$ cat src/rtl/tank_sprite_index_gen.sv
// Tank sprite index generator: per-pixel sprite hit test, oriented/animated ROM address, palette index out.
// Latency 3 cycles (rom_addr at t+1), 1 pixel/cycle, no backpressure. Optional blink: define TANK_FLASH_EN.
module tank_sprite_index_gen #(
  parameter int SPRITE_W = 32,
  parameter int ANIM_DIV = 8,
  parameter int ADDR_W   = 11
) (
  input  logic              Clk,
  input  logic              Reset_n,
  input  logic              frame_start,
  input  logic              pix_valid,
  input  logic [9:0]        DrawX,
  input  logic [9:0]        DrawY,
  input  logic [9:0]        tank_x,
  input  logic [9:0]        tank_y,
  input  logic [1:0]        tank_dir,
  input  logic              moving,
`ifdef TANK_FLASH_EN
  input  logic              flash,
`endif
  output logic [ADDR_W-1:0] rom_addr,
  input  logic [3:0]        rom_data,
  output logic [3:0]        pal_index,
  output logic              sprite_on,
  output logic              out_valid
);

  localparam int              CNT_W   = (ANIM_DIV > 1) ? $clog2(ANIM_DIV) : 1;
  localparam logic [CNT_W-1:0] CNT_MAX = CNT_W'(ANIM_DIV - 1);
  localparam logic [9:0]      W10     = 10'(SPRITE_W);
  localparam logic [9:0]      WM1     = 10'(SPRITE_W - 1);

  logic [9:0]        x_l_q, x_l_d, y_l_q, y_l_d;
  logic [1:0]        dir_l_q, dir_l_d;
  logic              mov_l_q, mov_l_d;
  logic [CNT_W-1:0]  anim_cnt_q, anim_cnt_d;
  logic              anim_frame_q, anim_frame_d;
  logic [ADDR_W-1:0] rom_addr_q, rom_addr_d;
  logic              hit1_q, v1_q, hit2_q, v2_q;
  logic [3:0]        pal_q, pal_d;
  logic              on_q, on_d;
  logic              out_valid_q;
`ifdef TANK_FLASH_EN
  logic [1:0]        flash_cnt_q, flash_cnt_d;
`endif

  logic [9:0]  rx, ry, u, v;
  logic        hit;
  logic [31:0] addr_full;

  always_comb begin
    x_l_d        = x_l_q;
    y_l_d        = y_l_q;
    dir_l_d      = dir_l_q;
    mov_l_d      = mov_l_q;
    anim_cnt_d   = anim_cnt_q;
    anim_frame_d = anim_frame_q;
`ifdef TANK_FLASH_EN
    flash_cnt_d  = flash_cnt_q;
`endif
    if (frame_start) begin
      x_l_d   = tank_x;
      y_l_d   = tank_y;
      dir_l_d = tank_dir;
      mov_l_d = moving;
`ifdef TANK_FLASH_EN
      flash_cnt_d = flash_cnt_q + 2'd1;
`endif
      // Animation advances on the freshly latched moving flag.
      if (moving) begin
        if (anim_cnt_q == CNT_MAX) begin
          anim_cnt_d   = '0;
          anim_frame_d = ~anim_frame_q;
        end else begin
          anim_cnt_d = anim_cnt_q + 1'b1;
        end
      end
    end
  end

  // Offsets wrap modulo 1024, so pixels left of / above the sprite miss.
  always_comb begin
    rx  = DrawX - x_l_q;
    ry  = DrawY - y_l_q;
    hit = pix_valid && (rx < W10) && (ry < W10);
    u   = rx;
    v   = ry;
    case (dir_l_q)
      2'd0: begin u = ry;       v = rx; end
      2'd1: begin u = WM1 - rx; v = ry; end
      2'd2: begin u = WM1 - ry; v = rx; end
      default: begin u = rx;    v = ry; end
    endcase
    addr_full  = 32'(anim_frame_q) * 32'(SPRITE_W * SPRITE_W) + 32'(v) * 32'(SPRITE_W) + 32'(u);
    rom_addr_d = hit ? addr_full[ADDR_W-1:0] : '0;
  end

  // Palette index 0 is the transparent key.
  always_comb begin
    pal_d = hit2_q ? rom_data : 4'd0;
    on_d  = hit2_q && (rom_data != 4'd0);
`ifdef TANK_FLASH_EN
    if (flash && flash_cnt_q[1]) on_d = 1'b0;
`endif
  end

  always_ff @(posedge Clk) begin
    if (!Reset_n) begin
      x_l_q        <= '0;
      y_l_q        <= '0;
      dir_l_q      <= '0;
      mov_l_q      <= 1'b0;
      anim_cnt_q   <= '0;
      anim_frame_q <= 1'b0;
      rom_addr_q   <= '0;
      hit1_q       <= 1'b0;
      v1_q         <= 1'b0;
      hit2_q       <= 1'b0;
      v2_q         <= 1'b0;
      pal_q        <= '0;
      on_q         <= 1'b0;
      out_valid_q  <= 1'b0;
`ifdef TANK_FLASH_EN
      flash_cnt_q  <= '0;
`endif
    end else begin
      x_l_q        <= x_l_d;
      y_l_q        <= y_l_d;
      dir_l_q      <= dir_l_d;
      mov_l_q      <= mov_l_d;
      anim_cnt_q   <= anim_cnt_d;
      anim_frame_q <= anim_frame_d;
      rom_addr_q   <= rom_addr_d;
      hit1_q       <= hit;
      v1_q         <= pix_valid;
      hit2_q       <= hit1_q;
      v2_q         <= v1_q;
      pal_q        <= pal_d;
      on_q         <= on_d;
      out_valid_q  <= v2_q;
`ifdef TANK_FLASH_EN
      flash_cnt_q  <= flash_cnt_d;
`endif
    end
  end

  assign rom_addr  = rom_addr_q;
  assign pal_index = pal_q;
  assign sprite_on = on_q;
  assign out_valid = out_valid_q;

endmodule

$ cat config.mk
export PLATFORM = ihp-sg13g2
export DESIGN_NAME = tank_sprite_index_gen
export DESIGN_NICKNAME = d
export VERILOG_FILES = /design/src/rtl/tank_sprite_index_gen.sv
export SDC_FILE = /design/constraint.sdc
export NUM_CORES = 1
export LEC_CHECK = 0
export BUFFER_PORTS_ARGS = -buffer_cell sg13g2_buf_1
export CAP_MARGIN = 10
export CORE_ASPECT_RATIO = 0.6
export CORE_MARGIN = 25
export CORE_UTILIZATION = 45
export DETAILED_ROUTE_END_ITERATION = 10
export PLACE_DENSITY = 0.67
export SLEW_MARGIN = 20
export SYNTH_ARGS = -nofsm -noshare
export SYNTH_HDL_FRONTEND = slang
export SYNTH_SLANG_ARGS = --single-unit
$ cat constraint.sdc
create_clock -name Clk -period 2.8 [get_ports Clk]
set_input_delay 0.14 -clock Clk [delete_from_list [all_inputs] [get_ports Clk]]
set_output_delay 0.14 -clock Clk [all_outputs]
set_load 0.01 [all_outputs]
After elaboration in Yosys (flattened, before gate mapping)
Index checks and enable logic that the tools add are counted.
{"block": "word_totals", "reg_bits": 47, "out_inout_bits": 17, "elab_cells": 39}
{"block": "classes", "addsub": 7, "order_cmp": 2, "eq_ne": 3, "n_mux": 3, "bitwise": 1, "n_reduce_logical": 10}
{"cell": "10-bit one-hot mux with 3 select lines", "count": 1}
{"cell": "10-bit by 6-bit < comparator with 1-bit output, second input constant", "count": 2}
{"cell": "10-bit subtractor", "count": 2}
{"cell": "5-bit by 10-bit subtractor with 10-bit output, first input constant", "count": 2}
{"cell": "11-bit by 10-bit adder with 11-bit output", "count": 1}
{"cell": "11-bit adder", "count": 1}
{"cell": "6-bit 2-to-1 mux", "count": 1}
{"cell": "2-bit AND reduction", "count": 3}
{"cell": "4-bit nonzero test", "count": 1}
{"cell": "3-bit by 1-bit adder with 3-bit output, second input constant", "count": 1}
{"cell": "3-bit == test, second input constant", "count": 1}
{"cell": "1-bit logical AND", "count": 3}
{"cell": "3-bit 2-to-1 mux", "count": 1}
{"cell": "3-bit AND reduction", "count": 1}
{"cell": "2-bit by 1-bit == test with 1-bit output, second input constant", "count": 1}
{"cell": "2-bit == test, second input constant", "count": 1}
{"cell": "2-bit logical NOT", "count": 1}
{"cell": "2-bit OR reduction", "count": 1}
{"cell": "1-bit NOT", "count": 1}

Longest topological paths before layout
Gate-level depths: netlist (run 1).
{"block": "logic_depth", "depth_word": 5, "mapped_depth": 15, "ltp_nobuf": 12}

Worst setup path after synthesis (run 1)
OpenSTA, ideal clock, no wires.
{"block": "synth_timing", "path_type": "register to register", "startpoint": "register y_l_q[1]", "endpoint": "register rom_addr_q[9] (netlist: rom_addr[9])", "setup_time_ns": 0.121, "arrival_ns": 1.827, "required_ns": 2.679, "setup_slack_ns": 0.852, "path_stages_with_launch": 13, "n_path_buf": 0, "period_less_slack_ns": 1.948, "path_cell_list": "dfrbpq_1 > nand2b_2 > a221oi_1 > o21ai_1 > nand3_1 > nand4_1 > a221oi_1 > mux2_2 > o21ai_1 > nand3_1 > nor3_1 > o21ai_1 > a21oi_2"}
{"block": "synth_via", "elab_chain_cells": 4}
{"item": "start: declaration", "line": "33", "source": "logic [9:0] x_l_q, x_l_d, y_l_q, y_l_d;"}
{"item": "start signal: assignment", "line": "128", "source": "y_l_q <= y_l_d;"}
{"item": "10-bit subtractor (*)", "line": "84", "source": "ry = DrawY - y_l_q;"}
{"item": "5-bit by 10-bit subtractor with 10-bit output (tied with other cells)", "line": "91", "source": "2'd2: begin u = WM1 - ry; v = rx; end"}
{"item": "10-bit one-hot mux with 3 select lines (tied with other cells)", "line": "88", "source": "case (dir_l_q)"}
{"item": "11-bit by 10-bit adder with 11-bit output or 2-bit AND reduction (tied branches)"}
{"item": "end signal: assignment", "line": "133", "source": "rom_addr_q <= rom_addr_d;"}
{"item": "end: declaration", "line": "38", "source": "logic [ADDR_W-1:0] rom_addr_q, rom_addr_d;"}
Every way passes the cells marked *; elsewhere a longest branch is shown, timed or not.
A chain may end at the register's enable or synchronous reset.

Worst setup path in the final report (run 1)
{"block": "layout_timing", "startpoint": "register y_l_q[1]", "endpoint": "register rom_addr_q[7] (netlist: rom_addr[7])"}
Same word-level chain as after synthesis.

==> summary.md, run 1 <==
| Metric | Value |
|---|---|
| Lkg Pwr | 0.399 uW |
| Setup TNS Final | 0 ns |
| Max Clk Rate | 0.406 GHz |
| Multi-input gate area | between 0.003 and 0.004 mm^2 |
| Via count | ~3.1k |
| First-pass GRT wire length | 20500 um |
| Max VDD drop | 1.76 mV |
| Slew headroom | 86.9% |
| Via density | between 5 and 6 |
| Global-route usage over all layers | 6.26% |
| Crit path arrival time | 2.51 ns |
| IO buf count | 67 |
| RSZ-0062 raised after global routing | false |
| First-pass iteration count of the detailed router | 4 |
| Cell variety after synth | 35 |
| Kind of critical path | reg2reg |
| Prevailing post-synth register cell | dfrbpq_1 |
| Register area share after synthesis | 36.6% |
| Io pins | 68 |
| Drt wl/cell | around 23 um |
| Area after DPL | 0.00700 mm^2 |
| Max-fanout violation count | 0 |
| Max Slew Vio Count | 0 |
| Die Wd | 203 um |
| Count leader, synth | dfrbpq_1 |
| CTS tree | done |
| Clock buffer depth | 2 |
| Antenna diodes | 0 |
| Endpoints failing setup | 0 |
| Filler Cells Inserted | 785 |
| Status | completed |
| Reg area | approximately 0.0023 mm^2 |
| Die Y | 142 um |
| Mapped cell area | 0.00628 mm^2 |
| Post-route minimum period | approximately 2.5 ns |
| Hold Path Class | in2reg |
| Area Overhead vs Synth | 14.9% |
| Initial antenna violation count | 0 |
| Biggest area consumer among synthesized cells | dfrbpq_1 |
| Post-route ant nets | 0 |
| Tap Cells | 0 |
| Largest net degree at the start of global routing | 9 |
| DIE AREA | 0.0287 mm^2 |
| Commonest cells post-synth | dfrbpq_1, and2_1, nor2_1, xnor2_1, nand2_1 |
| Final worst-path cycle share | 87.9% |
| Gpl congestion | 0.504 |
| R2R Setup Slk | between 0.3 and 0.4 ns |
| Post-Syn Area per Cell | 14.3 um^2 |
| Setup crit start kind | register |
| CTS root buf | buf_8 |
| CTS sink count | 47 |
| Worst Max-Slew Pin Slew | ~0.33 ns |
| Detailed-placement wirelength estimate | 10800 um |
| 1st-iter DRT viols | 165 |
| Clock-pin slew on the worst setup and hold paths | roughly 0.030 ns |
| H-tree Lvls | 3 |
| Pwr/cell area | approximately 230 mW/mm^2 |
| Row count | 23 |
| Top cell type's share of synthesized area | a little over a third |
| Critical path startpoint | y_l_q[1] |
| Hold_sp | rom_data[3] |
| Share of cells above drive strength 1 | ~3.3% |
| Required @ worst endpoint | 2.85 ns |
| Yosys warns | 1 |
| Post_cts resized | 0 |
| Final hold vios | 0 |
| Initial Utilization | 47.6% |
| Cts hold-fix bufs | 0 |
| Total CTS buffers | 9 |
| Worst r2r src | y_l_q[1] |
| Clock Skew | 0.00623 ns |
| Nets | 605 |
| Crit-path max FO | 8 |
| Worst hold slack | approximately 0.12 ns |
| Number of global-route vias before repair | 3325 |
| CORE AREA | 0.0132 mm^2 |
| DRT Wirelength | 12800 um |
| Clock Latency Late Sink | between 0.15 and 0.2 ns |
| Number of remaining DRC errors | 0 |
| Grt ovf | 0 |
| Max Cap Viol | 0 |
| Largest cells by area after synthesis | dfrbpq_1, xnor2_1, mux2_1, and2_1, nor2_1 |
| Syn Inst Count | 438 |
| #FFs+latches synth | 47 |
| Setup Buffers After CTS | 0 |
| Endpoint class of the critical path | register |
| Design Area, Final | 0.00722 mm^2 |
[logic make-up (layout without fill, tap and decap cells)]
kind of cell | Yosys count | in the layout | synth area share [%]
simple gates | 221 | 221 | 31.9
compound gates | 64 | 64 | 10.2
flops | 47 | 47 | 36.6
xor+xnor | 42 | 42 | 9.70
buf+inv | 41 | 110 | 4.97
mux | 22 | 22 | 6.41
other cells | 1 | 47 | 0.116
[cell type report]
cell class | instances | area share [%]
clock buffers | 9 | 2.94
clock inverters | 1 | 0.0754
inverters | 17 | 1.28
multi-input cells | 349 | 50.7
flip-flops and latches | 47 | 31.9
tie cells | 47 | 4.73
repair buffers | 83 | 8.35
[report_power, final]
part | internal [uW] | switching [uW]
Sequential | 933 | 12.8
Combinational | 139 | 171
Clock | 237 | 170
Total | 1310 | 353
[state kept, by name (all words and copies together), names as in the netlist]
signal        count
anim_cnt_q        3
hit2_q            1
sprite_on         1
pal_index         4
out_valid         1
x_l_q            10
v2_q              1
anim_frame_q      1
hit1_q            1
rom_addr         11
y_l_q            10
v1_q              1
dir_l_q           2
[metal layers]
metal,vias to the layer above,track usage [%],wire length [um]
Metal4,0,0,208
Metal3,52,11.7,6630
Metal2,1328,13.6,5950
Metal1,1699,-,-
Metal5,-,0,0
[final timing paths]
| path | end | cells after the start |
|---|---|---|
| worst min-delay path | pal_index[3] | 2 |
| worst min register to register | v2_q | 1 |
| worst max register to register | rom_addr[7] | 12 |
| worst max-delay path | rom_addr[7] | 12 |
[cell usage in the layout (no fill, tap or decap), types with 3 or more instances in the layout]
| master | count |
|---|---|
| buf_1 | 83 |
| dfrbpq_1 | 47 |
| tiehi | 47 |
| and2_1 | 39 |
| xnor2_1 | 37 |
| nor2_1 | 37 |
| nand2_1 | 30 |
| o21ai_1 | 28 |
| nand3_1 | 22 |
| nand2b_1 | 21 |
| mux2_1 | 20 |
| nor2b_1 | 19 |
| a21oi_1 | 19 |
| inv_1 | 18 |
| nand4_1 | 13 |
| buf_8 | 9 |
| nor3_1 | 7 |
| nand3b_1 | 7 |
| a221oi_1 | 6 |
| or2_1 | 6 |
| a22oi_1 | 6 |
| or3_1 | 5 |
| xor2_1 | 5 |
| a21o_1 | 4 |
| or2_2 | 3 |
| and3_1 | 3 |
| nor4_1 | 3 |
[through the flow]
| stage | setup WS, ns | util (%) | cells | power [uW] |
|---|---|---|---|---|
| CTS | 0.386 | 54.7 | 553 | 1670 |
| finish | 0.339 | 54.7 | 553 | 1660 |
| detailed placement | 0.409 | 53.1 | 543 | 1260 |
| global route | 0.0975 | 54.7 | 553 | 1740 |
| floorplan | 0.852 | - | 484 | 1190 |
| global placement | 0.549 | 53.1 | 543 | 1250 |
[worst max-delay path: stages, from the launching register on]
cell      delay [ns]
dfrbpq_1        0.19
nand2b_2        0.13
a221oi_1        0.30
o21ai_1         0.23
nand3_1         0.10
nand4_1         0.26
a221oi_1        0.27
xnor2_1         0.15
or2_1           0.15
nor2_1          0.07
nand3_1         0.22
buf_1           0.20
nor2_1          0.08
(Power assumes the default switching activity.)
==> run 2: changes to the inputs <==
==> constraint.sdc (replaced) <==
create_clock -name Clk -period 2.8 [get_ports Clk]
set_input_delay 0.28 -clock Clk [delete_from_list [all_inputs] [get_ports Clk]]
set_output_delay 0.28 -clock Clk [all_outputs]
set_load 0.01 [all_outputs]
==> summary.md, run 2 (synthesis gave the netlist of run 1 again) <==
| Metric | Value |
|---|---|
| Status | completed |
| Metal4 wire len | 147 um (-29%) |
| Tap Cells | 0 (unchanged) |
| Endpoint class of the critical path | register |
| H-tree Lvls | 3 (unchanged) |
| Tot Pwr | 1660 uW (about the same) |
| Net Sw Frac | 21.3% (+0.032 points) |
| Nets | 605 (unchanged) |
| Setup Buffers After CTS | 0 (unchanged) |
| Clock buffer depth | 2 (unchanged) |
| Max-fanout violation count | 0 (unchanged) |
| Io pins | 68 (unchanged) |
| Post-route ant nets | 0 (unchanged) |
| Setup crit start kind | register |
| Kind of critical path | reg2reg |
| Clock-pin slew on the worst setup and hold paths | 0.03 ns (about the same) |
| Largest net degree at the start of global routing | 9 (unchanged) |
| Pint | 1310 uW (about the same) |
| Grt Metal3 use | 11.4% (-0.23 points) |
| Grt ovf | 0 (unchanged) |
| Most crowded layer after global routing | Metal2 |
| Antenna diodes | 0 (unchanged) |
| Slew headroom | 88.5% (+1.6 points) |
| Die Wd | 203 um (unchanged) |
| Max Slew Vio Count | 0 (unchanged) |
| Max VDD drop | 2.19 mV (+24%) |
| Initial Utilization | 47.6% (unchanged) |
| Global-route usage over all layers | 6.19% (-0.064 points) |
| First-pass iteration count of the detailed router | 4 (unchanged) |
| Row count | 23 (unchanged) |
| Detailed-placement wirelength estimate | 10800 um (-0.42%) |
| Initial antenna violation count | 0 (unchanged) |
| Worst Max-Slew Pin Slew | 0.288 ns (-0.0407 ns) |
| RSZ-0062 raised after global routing | false |
| Via density | 5.55 (-0.26%) |
| Share of cells above drive strength 1 | 3.25% (unchanged) |
| Power share of the combinational group | 18.5% (-0.2 points) |
| Area Overhead vs Synth | 14.9% (unchanged) |
| Routing usage on Metal2 | 13.6% (unchanged) |
| Cts hold-fix bufs | 0 (unchanged) |
| Hold Path Class | in2reg |
| Clock Skew | 0.00253 ns (-0.00369 ns) |
| 1st-iter DRT viols | 165 (unchanged) |
| DRT Wirelength | 12700 um (-0.45%) |
| IO buf count | 67 (unchanged) |
| Crit-path max FO | 8 (unchanged) |
| Die Y | 142 um (unchanged) |
| Commonest non-fill, non-tap cell in the layout | buf_1 |
| Required @ worst endpoint | 2.85 ns (about the same) |
| Commonest non-fill, non-tap cells in the layout | buf_1, dfrbpq_1, tiehi, and2_1 |
| Drt wl/cell | 23.0 um (-0.45%) |
| DIE AREA | 0.0287 mm^2 (unchanged) |
| CTS sink count | 47 (unchanged) |
| Reg power frac | 56.9% (about the same) |
| Post-route minimum period | 2.40 ns (-0.0655 ns) |
| First-pass GRT wire length | 20600 um (+0.64%) |
| Metal4 GRT Util | 0% (unchanged) |
| Setup TNS Final | 0 ns (unchanged) |
| Clock Latency Late Sink | 0.17 ns (about the same) |
| Gpl congestion | 0.506 (+0.52%) |
| Endpoints failing setup | 0 (unchanged) |
| Post_cts resized | 0 (unchanged) |
| Via count | 3071 (-0.26%) |
| Final worst-path cycle share | 85.5% (-2.3 points) |
| CTS root buf | buf_8 |
| Final hold vios | 0 (unchanged) |
| Crit path arrival time | 2.44 ns (-0.07 ns) |
| Max FFs per register | 11 (unchanged) |
| P_sw | 354 uW (+0.19%) |
| Clock share of power | 24.6% (about the same) |
| Number of global-route vias before repair | 3308 (-0.51%) |
| CTS tree | done |
| Lkg Pwr | 0.402 uW (+0.79%) |
| Number of remaining DRC errors | 0 (unchanged) |
| Max Clk Rate | 0.418 GHz (+2.7%) |
| Metal2 wire length | 6080 um (+2.2%) |
| Total CTS buffers | 9 (unchanged) |
| Max Cap Viol | 0 (unchanged) |
| CORE AREA | 0.0132 mm^2 (unchanged) |
| Metal3 WL | 6500 um (-1.9%) |
| Filler Cells Inserted | 768 (-2.2%) |
| Pwr/cell area | 231 mW/mm^2 (about the same) |
## run 2: cell counts in the layout (fill, tap and decap cells not counted)
Identical to the previous run, type by type.
## run 2: critical path, stage by stage (launching register included)
cell,delay (ns)
dfrbpq_1,0.20
nand2b_2,0.12
a221oi_1,0.26
o21ai_1,0.21
nand3_1,0.08
nand4_1,0.27
a221oi_1,0.27
xnor2_1,0.15
or2_1,0.15
nor2_1,0.07
nand3_1,0.21
buf_1,0.19
nor2_1,0.09
## run 2: through the flow
stage	util (%)	cells	hold slack [ns]	instance area [um^2]	worst slack [ns]
floorplan	-	484	0.249	6620	0.817
global placement	53.1	543	0.252	7000	0.423
detailed placement	53.1	543	0.255	7000	0.292
CTS	54.7	553	0.247	7220	0.401
global route	54.7	553	0.250	7220	0.0365
finish	54.7	553	0.259	7220	0.405
## run 2: path summary, 6_finish.rpt
| kind | from | slack (ns) | cells past startpoint | to |
|---|---|---|---|---|
| min reg2reg | v1_q | 0.26 | 1 | v2_q |
| max | y_l_q[1] | 0.40 | 12 | rom_addr[3] |
| min | rom_data[3] | 0.26 | 2 | pal_index[3] |
| max reg2reg | y_l_q[1] | 0.40 | 12 | rom_addr[3] |
## run 2: power groups by stage
stage / registers [uW] / logic, uW / clock network, uW
5_1_grt: 948 / 348 / 448
2_1_floorplan: 948 / 241 / 0
3_3_place_gp: 954 / 299 / 0
3_5_place_dp: 954 / 305 / 0
6_report: 946 / 308 / 409
4_1_cts: 946 / 307 / 425
## run 2: metal layers
metal   part of all wire (%)  vias to the layer above
Metal2                    48                     1327
Metal1                     -                     1697
Metal4                   1.2                        0
Metal3                    51                       47
Metal5                     0                        -
## run 2: area by class of cell
cell class / count / area (um^2) / area share [%]
multi-input combinational: 349 / 3660 / 50.7
sequential: 47 / 2300 / 31.9
timing repair buffer: 83 / 602 / 8.35
tie: 47 / 341 / 4.73
clock buffer: 9 / 212 / 2.94
inverter: 17 / 92.5 / 1.28
clock inverter: 1 / 5.44 / 0.0754
==> run 3: changes to the inputs <==
--- a/config.mk
+++ b/config.mk
@@ -12,6 +12,7 @@
 export CORE_UTILIZATION = 45
 export DETAILED_ROUTE_END_ITERATION = 10
 export PLACE_DENSITY = 0.67
+export RECOVER_POWER = 100
 export SLEW_MARGIN = 20
 export SYNTH_ARGS = -nofsm -noshare
 export SYNTH_HDL_FRONTEND = slang
==> summary.md, run 3 (synthesis gave the netlist of run 1 again) <==
| Metric | Value |
|---|---|
| Status | completed |
| Post_cts resized | 0 (unchanged) |
| Clock-pin slew on the worst setup and hold paths | 0.03 ns (about the same) |
| Max Cap Viol | 0 (unchanged) |
| CTS sink count | 47 (unchanged) |
| Clock share of power | 24.7% (about the same) |
| Crit path arrival time | 2.44 ns (about the same) |
| CORE AREA | 0.0132 mm^2 (unchanged) |
| Commonest non-fill, non-tap cell in the layout | buf_1 |
| Cts hold-fix bufs | 0 (unchanged) |
| Max Clk Rate | 0.418 GHz (+0.13%) |
| Global-route usage over all layers | 6.19% (unchanged) |
| Endpoint class of the critical path | register |
| Setup crit start kind | register |
| Max Slew Vio Count | 0 (unchanged) |
| Share of cells above drive strength 1 | 3.07% (-0.18 points) |
| Final worst setup slack | 0.408 ns (+0.00310 ns) |
| Area Overhead vs Synth | 14.8% (about the same) |
| Tot Pwr | 1660 uW (about the same) |
| Initial antenna violation count | 0 (unchanged) |
| R2R Setup Slk | 0.41 ns (about the same) |
| Initial Utilization | 47.6% (unchanged) |
| Final worst-path cycle share | 85.4% (-0.11 points) |
| Pwr/cell area | 231 mW/mm^2 (+0.14%) |
| Max FFs per register | 11 (unchanged) |
| Net Sw Frac | 21.3% (+0.066 points) |
| Reg power frac | 56.8% (about the same) |
| P_sw | 355 uW (+0.37%) |
| Die Wd | 203 um (unchanged) |
| Nets | 605 (unchanged) |
| DRT Wirelength | 12700 um (-0.21%) |
| Endpoints failing setup | 0 (unchanged) |
| RSZ-0062 raised after global routing | false |
| Worst reg2reg endpoint | rom_addr[3] |
| Hold_sp | rom_data[3] |
| CTS tree | done |
| IO buf count | 67 (unchanged) |
| Required @ worst endpoint | 2.85 ns (about the same) |
| Worst r2r src | y_l_q[1] |
| Commonest non-fill, non-tap cells in the layout | buf_1, dfrbpq_1, tiehi, and2_1 |
| Power share of the combinational group | 18.5% (about the same) |
| First-pass iteration count of the detailed router | 4 (unchanged) |
| Row count | 23 (unchanged) |
| H-tree Lvls | 3 (unchanged) |
| Filler Cells Inserted | 768 (unchanged) |
| Crit path to | rom_addr[3] |
| Final hold vios | 0 (unchanged) |
| Worst Max-Slew Pin Slew | 0.287 ns (-0.000691 ns) |
| Via density | 5.56 (about the same) |
| CTS root buf | buf_8 |
| Clock Skew | 0.00268 ns (+0.000145 ns) |
| Grt ovf | 0 (unchanged) |
| Antenna diodes | 0 (unchanged) |
| Crit-path max FO | 8 (unchanged) |
| Setup Buffers After CTS | 0 (unchanged) |
| Lkg Pwr | 0.402 uW (about the same) |
| First-pass GRT wire length | 20600 um (unchanged) |
| 1st-iter DRT viols | 175 (+6.1%) |
| Pint | 1310 uW (about the same) |
| Hold Path Class | in2reg |
| Clock buffer depth | 2 (unchanged) |
| Die Y | 142 um (unchanged) |
| Tap Cells | 0 (unchanged) |
| Critical path startpoint | y_l_q[1] |
| Setup TNS Final | 0 ns (unchanged) |
| Number of global-route vias before repair | 3308 (unchanged) |
| Post-route minimum period | 2.39 ns (-0.00310 ns) |
| Post-route ant nets | 0 (unchanged) |
| Total CTS buffers | 9 (unchanged) |
| Detailed-placement wirelength estimate | 10800 um (unchanged) |
| Io pins | 68 (unchanged) |
| Clock Latency Late Sink | 0.17 ns (about the same) |
| Largest net degree at the start of global routing | 9 (unchanged) |
| Drt wl/cell | 23.0 um (-0.21%) |
| Number of remaining DRC errors | 0 (unchanged) |
| Via count | 3074 (+0.098%) |
| Max-fanout violation count | 0 (unchanged) |
| Max VDD drop | 2.19 mV (about the same) |
| Kind of critical path | reg2reg |
| Reg2Reg Depth | 12 (unchanged) |
| DIE AREA | 0.0287 mm^2 (unchanged) |
| Dpl ws | 0.292 ns (unchanged) |
| Gpl congestion | 0.506 (unchanged) |
| Slew headroom | 88.6% (about the same) |
[run 3: cell types whose count changed in the layout (fill, tap and decap cells not counted)]
cell | before | now
nand2b_1 | 21 | 22
nand2b_2 | 1 | 0
[run 3: layout make-up]
| class | count | area (um^2) | share of cell area, % |
|---|---|---|---|
| timing repair buffer | 83 | 602 | 8.35 |
| inverter | 17 | 92.5 | 1.28 |
| clock inverter | 1 | 5.44 | 0.0755 |
| tie | 47 | 341 | 4.73 |
| clock buffer | 9 | 212 | 2.94 |
| multi-input combinational | 349 | 3660 | 50.7 |
| sequential | 47 | 2300 | 31.9 |
[run 3: per-layer routing]
| layer | GRT usage [%] | vias to the layer above | wire (um) |
|---|---|---|---|
| Metal5 | 0 | - | 18 |
| Metal4 | 0 | 2 | 189 |
| Metal3 | 11.4 | 47 | 6470 |
| Metal2 | 13.6 | 1328 | 6020 |
| Metal1 | - | 1697 | - |
[run 3: how the worst min path moves through the flow]
stage                               to  slack, ns  cells past startpoint
after floorplan                 hit2_q       0.25                      1
after global placement            v2_q       0.25                      1
after detailed placement          v2_q       0.25                      1
after CTS                 pal_index[3]       0.25                      2
after global routing      pal_index[3]       0.25                      2
final                     pal_index[3]       0.26                      2
[run 3: worst max-delay path, cell delays in order, from the launching register on]
cell and delay [ns]:
dfrbpq_1 0.20, nand2b_1 0.12, a221oi_1 0.27, o21ai_1 0.21, nand3_1 0.08, nand4_1 0.27, a221oi_1 0.27, xnor2_1 0.15
or2_1 0.15, nor2_1 0.07, nand3_1 0.21, buf_1 0.19, nor2_1 0.09
[run 3: per-stage QoR]
step / cell area (um^2) / cells / hold slack (ns) / util (%)
6_report: 7210 / 553 / 0.259 / 54.7
5_1_grt: 7210 / 553 / 0.250 / 54.7
4_1_cts: 7220 / 553 / 0.247 / 54.7
3_5_place_dp: 7000 / 543 / 0.255 / 53.1
3_3_place_gp: 7000 / 543 / 0.252 / 53.1
2_1_floorplan: 6620 / 484 / 0.249 / -
[run 3: power groups by stage]
stage	Clock, uW	Combinational [uW]	Sequential (uW)
2_1_floorplan	0	241	948
3_3_place_gp	0	299	954
3_5_place_dp	0	305	954
4_1_cts	425	307	946
5_1_grt	448	348	948
6_report	411	307	946
